===== src/rtl/bin2bcd_seq.sv =====
// Sequential binary-to-BCD converter (shift-add-3, one iteration per clock).
// Define BIN2BCD_BLANK_LZ_EN to add the registered leading-zero blanking output.
module bin2bcd_seq #(
    parameter int BIN_W  = 8,
    parameter int DIGITS = 3
) (
    input  logic                  clk,
    input  logic                  rst_n,
    input  logic                  start,
    input  logic [BIN_W-1:0]      bin,
    output logic                  busy,
    output logic                  done,
    output logic [4*DIGITS-1:0]   bcd,
    output logic                  overflow,
`ifdef BIN2BCD_BLANK_LZ_EN
    output logic [DIGITS-1:0]     blank,
`endif
    output logic [1:0]            dbg_state
);

    // Handshake: start is sampled only in IDLE (never queued); the accepting
    // edge captures bin. done is a one-cycle pulse that marks bcd/overflow as
    // freshly updated; both hold their value until the next done.

    localparam int BCD_W = 4 * DIGITS;
    localparam int CNT_W = $clog2(BIN_W + 1);

    localparam logic [1:0] ST_IDLE  = 2'd0;
    localparam logic [1:0] ST_SHIFT = 2'd1;
    localparam logic [1:0] ST_DONE  = 2'd2;

    logic [1:0]       state;
    logic [BIN_W-1:0] work_bin;
    logic [BCD_W-1:0] work_bcd;
    logic             ovf_sticky;
    logic [CNT_W-1:0] cnt;

    logic [BCD_W-1:0] adj_bcd;
    logic [BCD_W-1:0] next_bcd;
    logic             next_ovf;
    logic             last_iter;

    // Per-digit add-3 correction; digits never carry into each other.
    always_comb begin
        adj_bcd = work_bcd;
        for (int i = 0; i < DIGITS; i++) begin
            if (work_bcd[4*i +: 4] >= 4'd5) begin
                adj_bcd[4*i +: 4] = work_bcd[4*i +: 4] + 4'd3;
            end
        end
    end

    // The bit leaving the top digit would have started another digit, so it
    // marks overflow; the lower digits are unaffected and stay bin mod 10^DIGITS.
    assign next_bcd  = {adj_bcd[BCD_W-2:0], work_bin[BIN_W-1]};
    assign next_ovf  = ovf_sticky | adj_bcd[BCD_W-1];
    assign last_iter = (cnt == CNT_W'(BIN_W - 1));

    always_ff @(posedge clk or negedge rst_n) begin
        if (!rst_n) begin
            state      <= ST_IDLE;
            work_bin   <= '0;
            work_bcd   <= '0;
            ovf_sticky <= 1'b0;
            cnt        <= '0;
            bcd        <= '0;
            overflow   <= 1'b0;
        end else begin
            case (state)
                ST_IDLE: begin
                    if (start) begin
                        work_bin   <= bin;
                        work_bcd   <= '0;
                        ovf_sticky <= 1'b0;
                        cnt        <= '0;
                        state      <= ST_SHIFT;
                    end
                end
                ST_SHIFT: begin
                    work_bin   <= {work_bin[BIN_W-2:0], 1'b0};
                    work_bcd   <= next_bcd;
                    ovf_sticky <= next_ovf;
                    cnt        <= cnt + CNT_W'(1);
                    if (last_iter) begin
                        bcd      <= next_bcd;
                        overflow <= next_ovf;
                        state    <= ST_DONE;
                    end
                end
                ST_DONE: begin
                    state <= ST_IDLE;
                end
                default: begin
                    state <= ST_IDLE;
                end
            endcase
        end
    end

`ifdef BIN2BCD_BLANK_LZ_EN
    logic [DIGITS-1:0] blank_next;
    logic              hi_zero;

    // Digit 0 is never blanked so a zero value still shows a single "0".
    always_comb begin
        blank_next = '0;
        hi_zero    = 1'b1;
        for (int i = DIGITS - 1; i >= 1; i--) begin
            hi_zero       = hi_zero & (next_bcd[4*i +: 4] == 4'd0);
            blank_next[i] = hi_zero;
        end
    end

    always_ff @(posedge clk or negedge rst_n) begin
        if (!rst_n) begin
            blank <= '0;
        end else if (state == ST_SHIFT && last_iter) begin
            blank <= blank_next;
        end
    end
`endif

    assign busy      = (state == ST_SHIFT);
    assign done      = (state == ST_DONE);
    assign dbg_state = state;

endmodule


===== config.mk =====
export PLATFORM = ihp-sg13g2
export DESIGN_NAME = bin2bcd_seq
export DESIGN_NICKNAME = d
export VERILOG_FILES = /design/src/rtl/bin2bcd_seq.sv
export SDC_FILE = /design/constraint.sdc
export NUM_CORES = 1
export LEC_CHECK = 0
export BUFFER_PORTS_ARGS = -buffer_cell sg13g2_buf_2
export CORE_MARGIN = 20
export CORE_UTILIZATION = 51
export DETAILED_ROUTE_END_ITERATION = 16
export GPL_TIMING_DRIVEN = 1
export PLACE_DENSITY = 0.77
export SLEW_MARGIN = 10
export SYNTH_ARGS = -nofsm -noshare
export SYNTH_HDL_FRONTEND = slang
export SYNTH_SLANG_ARGS = --single-unit

===== constraint.sdc =====
create_clock -name clk -period 1 [get_ports clk]
set_clock_uncertainty 0.15 [all_clocks]
set_input_delay 0.1 -clock clk [delete_from_list [all_inputs] [get_ports clk]]
set_output_delay 0.1 -clock clk [all_outputs]
set_load 0.03 [all_outputs]

==> results of run 1 <==
power groups by stage:
| stage | Combinational (mW) | Sequential (mW) | Clock, mW |
|---|---|---|---|
| floorplan | 1.58 | 3.70 | 0 |
| global placement | 2.56 | 3.52 | 0 |
| detailed placement | 2.64 | 3.54 | 0 |
| CTS | 2.97 | 3.52 | 0.785 |
| global route | 3.70 | 3.59 | 0.854 |
| finish | 3.42 | 3.53 | 0.778 |
flip-flops by register name (all words and copies together) (netlist names):
register / count
work_bcd: 12
bcd: 12
ovf_sticky: 1
dbg_state: 2
cnt: 4
work_bin: 8
overflow: 1
metal layers:
| layer | wire [um] | vias up | share of wire [%] |
|---|---|---|---|
| Metal5 | 0 | - | 0 |
| Metal3 | 2950 | 66 | 39 |
| Metal4 | 459 | 0 | 6.1 |
| Metal2 | 4170 | 848 | 55 |
| Metal1 | - | 966 | - |
cells in the mapped netlist (3+ instances only):
master    instances  share of area (%)
nand2_1          16                3.2
nor2b_1           8                2.0
nand3_1           4                1.0
o21ai_1          31                7.8
a22oi_1          11                3.3
nor2_1           23                4.6
a21oi_2           7                2.8
inv_1            16                2.4
a21oi_1          20                5.0
dfrbpq_1         40                 54
and2_1            6                1.5
xnor2_1           3                1.2
buf_1             7                1.4
buf_2             6                1.5
nor3_1           10                2.5
mux2_2            4                2.2
through the flow:
stage,hold WS (ns),cell area (um^2)
after floorplan,0.0470,3650
after global placement,0.126,4180
after detailed placement,0.129,4180
after CTS,0.0228,4680
after global routing,0.0401,4940
final,0.0526,4940
critical path: cells and delay by family, from the launching register on:
| kind | cells | cell delay [ns] |
|---|---|---|
| buf+inv | 3 | 0.35 |
| simple gates | 3 | 0.27 |
| flops | 1 | 0.19 |
| compound gates | 1 | 0.06 |
final timing paths:
path                              startpoint           end  cells past startpoint
worst max register to register  dbg_state[1]        bcd[2]                      7
worst min-delay path                   start   work_bin[5]                      4
max in group asynchronous              rst_n        cnt[1]                      3
min in group asynchronous              rst_n  dbg_state[1]                      2
worst min register to register   work_bin[4]   work_bin[4]                      2
worst max-delay path            dbg_state[1]        bcd[2]                      7
cells by family (layout without fill, tap and decap cells):
group | after synthesis | in the layout
AO/OA/AOI/OAI | 69 | 69
XOR/XNOR | 3 | 3
buffers and inverters | 31 | 131
flip-flops | 40 | 40
multiplexers | 5 | 5
AND/OR/NAND/NOR | 70 | 70
layout make-up:
class / instances / area share [%]
clock buffer: 15 / 3.52
inverter: 16 / 2.02
multi-input combinational: 147 / 29.4
sequential: 40 / 39.8
timing repair buffer: 100 / 25.2
timing repair:
| item | in CTS | in global routing |
|---|---|---|
| gates resized for setup | 13 | 31 |
| hold endpoints to repair | 10 | 0 |
| setup endpoints to repair | 31 | 42 |
| hold buffers | 9 | 0 |
| pin swaps | 1 | 9 |
| setup buffers | 10 | 11 |
==> reports/qor.yml, run 1 <==
p_int_mw: 5.25
grt_pass1_wl_um: 11100
metal4_usage_pct: 0
post-place-ws_ns: -0.0794
port_buffers: 27
register_area_um2: 1970
antenna_cells: 0
ant_nets: 0
worst_setup_path_start_kind: "register"
peakVddDrop_mv: 11.7
n_tap_cell: 0
place.gp.congestion: 0.509
path_max_fanout: 6
fin_nets: 325
area_delta_synth_final_pct: 37.4
p_total_mw: 7.73
synth_comb_area_leader: "compound AO/OA/AOI/OAI gates"
rsz0062_at_grt: "yes"
final_cell_mix: "41 x buf_2, 35 x dfrbpq_1, 35 x buf_1"
placed_cells: 275
drv_cap: 0
drive_gt1_share_pct: 32.4
p_switching_mw: 2.48
slew_violations: 0
min_path_type: "primary input to register"
finalWorstSetupSlack_ns: -0.141
grt_pass1_vias: 1774
fanout_violations: 0
fin_crit_sh_pct: 114
syn_area_um2: 3600
vias: 1880
r2r_slack_ns: -0.14
wl_per_cell_um: 23.9
yosys.area_share.xor_xnor_pct: 1.21
worst_pin_slew_ns: 0.201
clock.fmax_ghz: 0.876
clk_pin_slew_worst_paths_ns: 0.04
clock_path_buffers: 2
fin_setup_tns_ns: -3.73
synth.area.mux_share_pct: 2.72
seqPwrFrac_pct: 45.7
violations: "negative setup slack"
multi_input_area_um2: 1460
final_common_cell: "buf_2"
arrival_ns: 1.10
metal3_usage_pct: 8.82
max_stage_delay_ns: 0.19
globalRoute.totalOverflow: 0
cp.required_ns: 0.95
antenna_found_initial: 0
yosys.area_share.simple_pct: 15.9
grt.busiest_layer: "Metal2"
hold_violations: 0
use_metal2_pct: 17.9
num_rows: 21
wirelength_um: 7590
cts_tree: "built"
synth-seq-area-share_pct: 54.5
clk_latency_ns: 0.23
ys.flop_type: "dfrbpq_1"
layout.cells.non_filler: 318
fp.dieArea_um2: 15400
clock-sinks: 40
post-route-min-period_ns: 1.14
yosysWarnings: 1
final_util_pct: 74.5
coreArea_um2: 6630
via_per_inst: 5.91
floorplan.initialDensity_pct: 54.2
outcome: "finished, violations left"
p_clk_share_pct: 10.1
pin_count: 28
critPathMostFrequentCell: "buf_2"
critPathCaptureType: "register"
hpwlAfterDp_um: 4890
cts_made_buffers: 9
critPathKind: "register to register"
drc_errors: 0
cp_slowest_cell: "dfrbpq_2"
drt-initial-drc-count: 88
netSwitchingFraction_pct: 32.1
syn_avg_cell_area_um2: 16.5
grt_max_degree: 9
pwr-share-comb_pct: 44.2
synth-seq-cells: 40
track_usage_pct: 6.39
htree_levels: 3
fillerInstances: 274
p_leak_nw: 151
syn_nets: 229
setup_violations: 42
slew_headroom_pct: 92.0
first_pass_iters: 4
yosys.cell_types.count: 20
die_w_um: 124
synth_cells: 218
fp.dieH_um: 124
powerDensity_nw_per_um2: 1560
synth_compound_area_share_pct: 19.0
cts_root_buf: "buf_4"
crit_path_cell_trace: "nand2b_1 > buf_1 > nor3_2 > buf_2 > buf_2 > nor2_1 > a21oi_2"
Power figures use the tool's default switching activity.
==> run 2: changes to the inputs <==
- ABC_AREA: not set -> 1
==> run 2 against run 1 <==
The flow still finishes with violations (negative setup slack). Global-route usage increased by 0.11 points. Core utilization increased by 3.1 points. Sequential power decreased by 2%. Combinational power decreased by 4%. Clock-buffer cell count increased by 1. Critical path type unchanged.
==> reports/qor.yml, run 2 <==
wl_per_cell_um: 24.8
drc_errors: 0
path_max_fanout: 5
clock.fmax_ghz: 0.845
yosysTopAreaCellShare_pct: 57.6
ys.flop_type: "dfrbpq_1"
powerDensity_nw_per_um2: 1580
fin_crit_sh_pct: 118
synth_cells: 208
violations: "negative setup slack"
dpl_cell_area_um2: 3910
clock-sinks: 40
p_leak_nw: 132
crit_path_cell_trace: "nand2_2 > nor2b_2 > nand2_2 > nor2_2 > buf_1 > mux2_2"
cp.required_ns: 0.97
slew_violations: 0
grt_pass1_wl_um: 10300
outcome: "finished, violations left"
synth.area.mux_share_pct: 0.587
synth_area_leader_cell: "dfrbpq_1"
floorplan.initialDensity_pct: 55.5
synth_compound_area_share_pct: 13.2
fin_nets: 317
cp_top_family: "simple AND/OR/NAND/NOR gates"
antenna_found_initial: 0
clk_latency_ns: 0.23
multi_input_area_um2: 1270
layout.cells.non_filler: 311
slew_headroom_pct: 90.3
register_area_um2: 1970
place.gp.congestion: 0.482
drive_gt1_share_pct: 34.1
fp.dieH_um: 122
track_usage_pct: 6.50
drv_cap: 0
port_buffers: 27
pin_count: 28
cp_slowest_cell: "dfrbpq_2"
yosysMostFrequentCell: "nand2_1"
synth_comb_area_leader: "simple AND/OR/NAND/NOR gates"
critPathMostFrequentCell: "nand2_2"
hpwlAfterDp_um: 4510
area_delta_synth_final_pct: 40.1
min_path_type: "primary input to register"
drt-initial-drc-count: 132
fp.dieArea_um2: 14800
r2r_slack_ns: -0.18
final_util_pct: 77.7
final_cell_mix: "44 x buf_1, 41 x nand2_1, 33 x dfrbpq_1"
rsz0062_at_grt: "yes"
worst_setup_path_start_kind: "register"
num_rows: 20
coreArea_um2: 6130
cts_made_buffers: 9
antenna_cells: 0
grt_pass1_vias: 1671
die_w_um: 122
peakVddDrop_mv: 7.01
cts_tree: "built"
yosysWarnings: 1
synth-seq-area-share_pct: 57.6
critPathKind: "register to register"
synthTopCellsByArea: "dfrbpq_1 58%, nand2_1 13%, o21ai_1 8.3%, inv_1 3.8%, buf_8 2.8%"
setup_violations: 27
post-route-min-period_ns: 1.18
critPathCaptureType: "register"
fillerInstances: 235
worst_pin_slew_ns: 0.243
hold_violations: 0
synth-seq-cells: 40
syn_avg_cell_area_um2: 16.4
htree_levels: 3
yosys.area_share.simple_pct: 19.0
max_stage_delay_ns: 0.20
clock_path_buffers: 2
p_total_mw: 7.54
globalRoute.totalOverflow: 0
placed_cells: 269
wirelength_um: 7710
cts_root_buf: "buf_4"
crit_buf_inv: 1
yosys.area_share.xor_xnor_pct: 1.71
arrival_ns: 1.15
vias: 1785
syn_nets: 219
syn_area_um2: 3400
design_area_um2: 4760
synth_common_cells: "62 x nand2_1, 40 x dfrbpq_1, 31 x o21ai_1"
hold_ws_ns: 0.00187
n_tap_cell: 0
final_common_cell: "buf_1"
first_pass_iters: 4
finalWorstSetupSlack_ns: -0.183
ant_nets: 0
grt_max_degree: 9
yosys.cell_types.count: 23
top_regs: "bcd: 12 flops, work_bcd: 12 flops, work_bin: 8 flops"
clk_pin_slew_worst_paths_ns: 0.05
fanout_violations: 0
via_per_inst: 5.74
-- run 2: path summary, 6_finish.rpt --
| path | start | endpoint | cells past startpoint |
|---|---|---|---|
| max reg2reg | cnt[1] | bcd[8] | 6 |
| max in group asynchronous | rst_n | bcd[4] | 2 |
| min in group asynchronous | rst_n | work_bin[5] | 2 |
| min reg2reg | bcd[11] | bcd[11] | 2 |
| min | start | work_bin[0] | 5 |
| max | cnt[1] | bcd[8] | 6 |
-- run 2: power breakdown --
part           switching [mW]  internal [mW]
Clock                   0.407          0.409
Sequential              0.264           3.18
Combinational            1.69           1.59
Total                    2.36           5.18
-- run 2: area by class of cell --
type | count | share of cell area (%)
flip-flops and latches | 40 | 41.4
inverters | 26 | 3.66
repair buffers | 94 | 24.6
clock buffers | 16 | 3.81
multi-input cells | 135 | 26.6
-- run 2: worst reg2reg max path, delay by kind of cell (launching register included) --
family | cells | stage delay, ns
buf+inv | 1 | 0.13
simple gates | 4 | 0.41
flops | 1 | 0.20
mux | 1 | 0.18
-- run 2: metrics by stage --
step / TNS, ns / setup WS, ns
after global placement: -0.0821 / -0.0239
after detailed placement: -0.382 / -0.0511
after floorplan: 0 / 0.00289
after CTS: -0.782 / -0.0665
after global routing: -4.00 / -0.216
final: -2.33 / -0.183
-- run 2: cell families after synthesis --
family / Yosys count
buffers and inverters: 33
and+or+nand+nor: 84
DFF: 40
xor gates and xnor gates: 4
muxes: 1
AOI/OAI and AO/OA: 46
-- run 2: repair_timing --
action | CTS | global route
resized for setup | 20 | 53
setup buffers | 15 | 13
pin swaps | 5 | 14
endpoints found under the hold margin | 4 | 3
setup endpoints to repair | 23 | 39
hold buffers | 4 | 2
-- run 2: routing by layer --
layer	track usage, %	wire length (um)	vias to the layer above
Metal2	17.4	4330	820
Metal4	0	331	0
Metal1	-	-	899
Metal3	9.59	3040	66
Metal5	0	0	-
==> run 3: changes to the inputs <==
- BUFFER_PORTS_ARGS: -buffer_cell sg13g2_buf_2 -> not set
- CORE_UTILIZATION: 51 -> 55
- DONT_BUFFER_PORTS: not set -> 1
==> run 3 against run 2 <==
The flow finishes with violations (negative hold slack, negative setup slack). Clock-buffer cell count did not move. Fmax grew 5.0%. Sequential share of layout area up 0.95 points. Worst setup slack better by 0.056 ns. First-iteration DRC count grew 14%. Critical path depth unchanged. Via count about the same. Largest power group unchanged.
==> reports/qor.yml, run 3 (same netlist as run 2, synthesis figures left out) <==
outcome: "finished, violations left"
violations: "negative hold slack, negative setup slack"
worst_setup_path_start_kind: "register"
n_tap_cell: 0
hold_violations: 40
slew_headroom_pct: 92.5
cts_made_buffers: 9
cts_root_buf: "buf_4"
p_switching_mw: 2.42
post-route-min-period_ns: 1.13
antenna_found_initial: 0
drc_errors: 0
pwr-share-comb_pct: 41.5
globalRoute.totalOverflow: 0
p_int_mw: 5.13
highest_layer: "Metal5"
p_clk_share_pct: 10.5
r2r_cells: 6
fin_nets: 292
r2r_slack_ns: -0.13
die_w_um: 119
wirelength_um: 7970
drv_cap: 0
wirelength_metal2_um: 4190
num_rows: 20
netSwitchingFraction_pct: 32.1
seqPwrFrac_pct: 48.0
path_max_fanout: 6
worst_pin_slew_ns: 0.189
first_pass_iters: 4
antenna_cells: 0
hold_ws_ns: -0.180
p_leak_nw: 129
clk_latency_ns: 0.22
floorplan.initialDensity_pct: 57.5
wl_metal4_um: 800
clock.fmax_ghz: 0.887
post-place-ws_ns: -0.0672
place.gp.congestion: 0.490
fp.dieH_um: 119
fanout_violations: 0
reg2reg_from: "dbg_state[0]"
critPathCaptureType: "register"
clock-sinks: 40
htree_levels: 3
powerDensity_nw_per_um2: 1620
slew_violations: 0
via_per_inst: 6.24
final_common_cell: "buf_1"
drive_gt1_share_pct: 33.6
min_path_type: "primary input to async pin"
cts_tree: "built"
grt_max_degree: 41
vias: 1786
metal3_length_um: 2920
top_regs: "bcd: 12 flops, work_bcd: 12 flops, work_bin: 8 flops"
cp.required_ns: 0.95
grt_pass1_wl_um: 10700
clock_path_buffers: 2
wl_per_cell_um: 27.9
coreArea_um2: 5910
r2r_end: "cnt[3]"
area_delta_synth_final_pct: 36.9
finalWorstSetupSlack_ns: -0.127
critPathKind: "register to register"
setup_violations: 38
final_cell_mix: "42 x buf_1, 37 x nand2_2, 33 x dfrbpq_1"
port_buffers: 0
clk_pin_slew_worst_paths_ns: 0.05
peakVddDrop_mv: 18.0
fp.dieArea_um2: 14100
rsz0062_at_grt: "yes"
arrival_ns: 1.07
ant_nets: 0
hpwlAfterDp_um: 4500
fin_crit_sh_pct: 113
p_total_mw: 7.56
drt-initial-drc-count: 150
track_usage_pct: 7.01
pin_count: 28
grt_pass1_vias: 1595
-- run 3: cell count changes in the layout (fill, tap and decap cells not counted), moves of 3 or more --
cell / change
buf_2: -26
nand2_1: -13
nand2_2: +13
buf_8: -3
dlygate4sd3_1: +3
-- run 3: cell type report --
type                       count  area (um^2)
inverter                      26          174
clock buffer                  16          181
multi-input combinational    135         1330
timing repair buffer          69         1000
fill                         197         1260
sequential                    40         1970
-- run 3: metrics by stage --
step,TNS [ns],std cells,area [um^2],util (%)
floorplan,0,208,3420,-
global placement,-0.0410,237,3640,61.5
detailed placement,-0.480,237,3640,61.5
CTS,-0.458,272,4210,71.2
global route,-4.02,286,4660,78.7
finish,-2.41,286,4660,78.7
-- run 3: worst max path at each step --
| stage | start | to | cells past startpoint |
|---|---|---|---|
| floorplan | dbg_state[1] | cnt[3] | 6 |
| finish | dbg_state[0] | cnt[3] | 6 |
| detailed placement | cnt[1] | bcd[1] | 7 |
| global placement | cnt[1] | bcd[5] | 7 |
| global route | cnt[1] | bcd[0] | 8 |
| CTS | dbg_state[0] | busy | 5 |
-- run 3: critical path, stage by stage (launching register included) --
cell and delay [ns]:
dfrbpq_2 0.21, buf_8 0.08, nand2_2 0.05, nand2_2 0.15
buf_2 0.13, a21o_1 0.14, o21ai_1 0.09
-- run 3: metal layers --
| layer | global-route usage (%) | vias to the layer above |
|---|---|---|
| Metal3 | 9.03 | 112 |
| Metal1 | - | 850 |
| Metal2 | 20.0 | 819 |
| Metal4 | 0.582 | 5 |
| Metal5 | 0 | - |
-- run 3: what timing repair did --
action,4_1_cts,5_1_grt
hold endpoints to repair,48,41
gates resized for setup,27,58
endpoints found under the setup margin,32,39
pin swaps,10,16
setup buffers,12,15
hold buffers,8,1
-- run 3: power groups by stage --
stage          Combinational (mW)  Clock [mW]  Sequential, mW
2_1_floorplan                1.30           0            3.60
3_3_place_gp                 1.87           0            3.58
3_5_place_dp                 1.96           0            3.61
4_1_cts                      2.42       0.794            3.58
5_1_grt                      3.38       0.879            3.67
6_report                     3.14       0.795            3.63
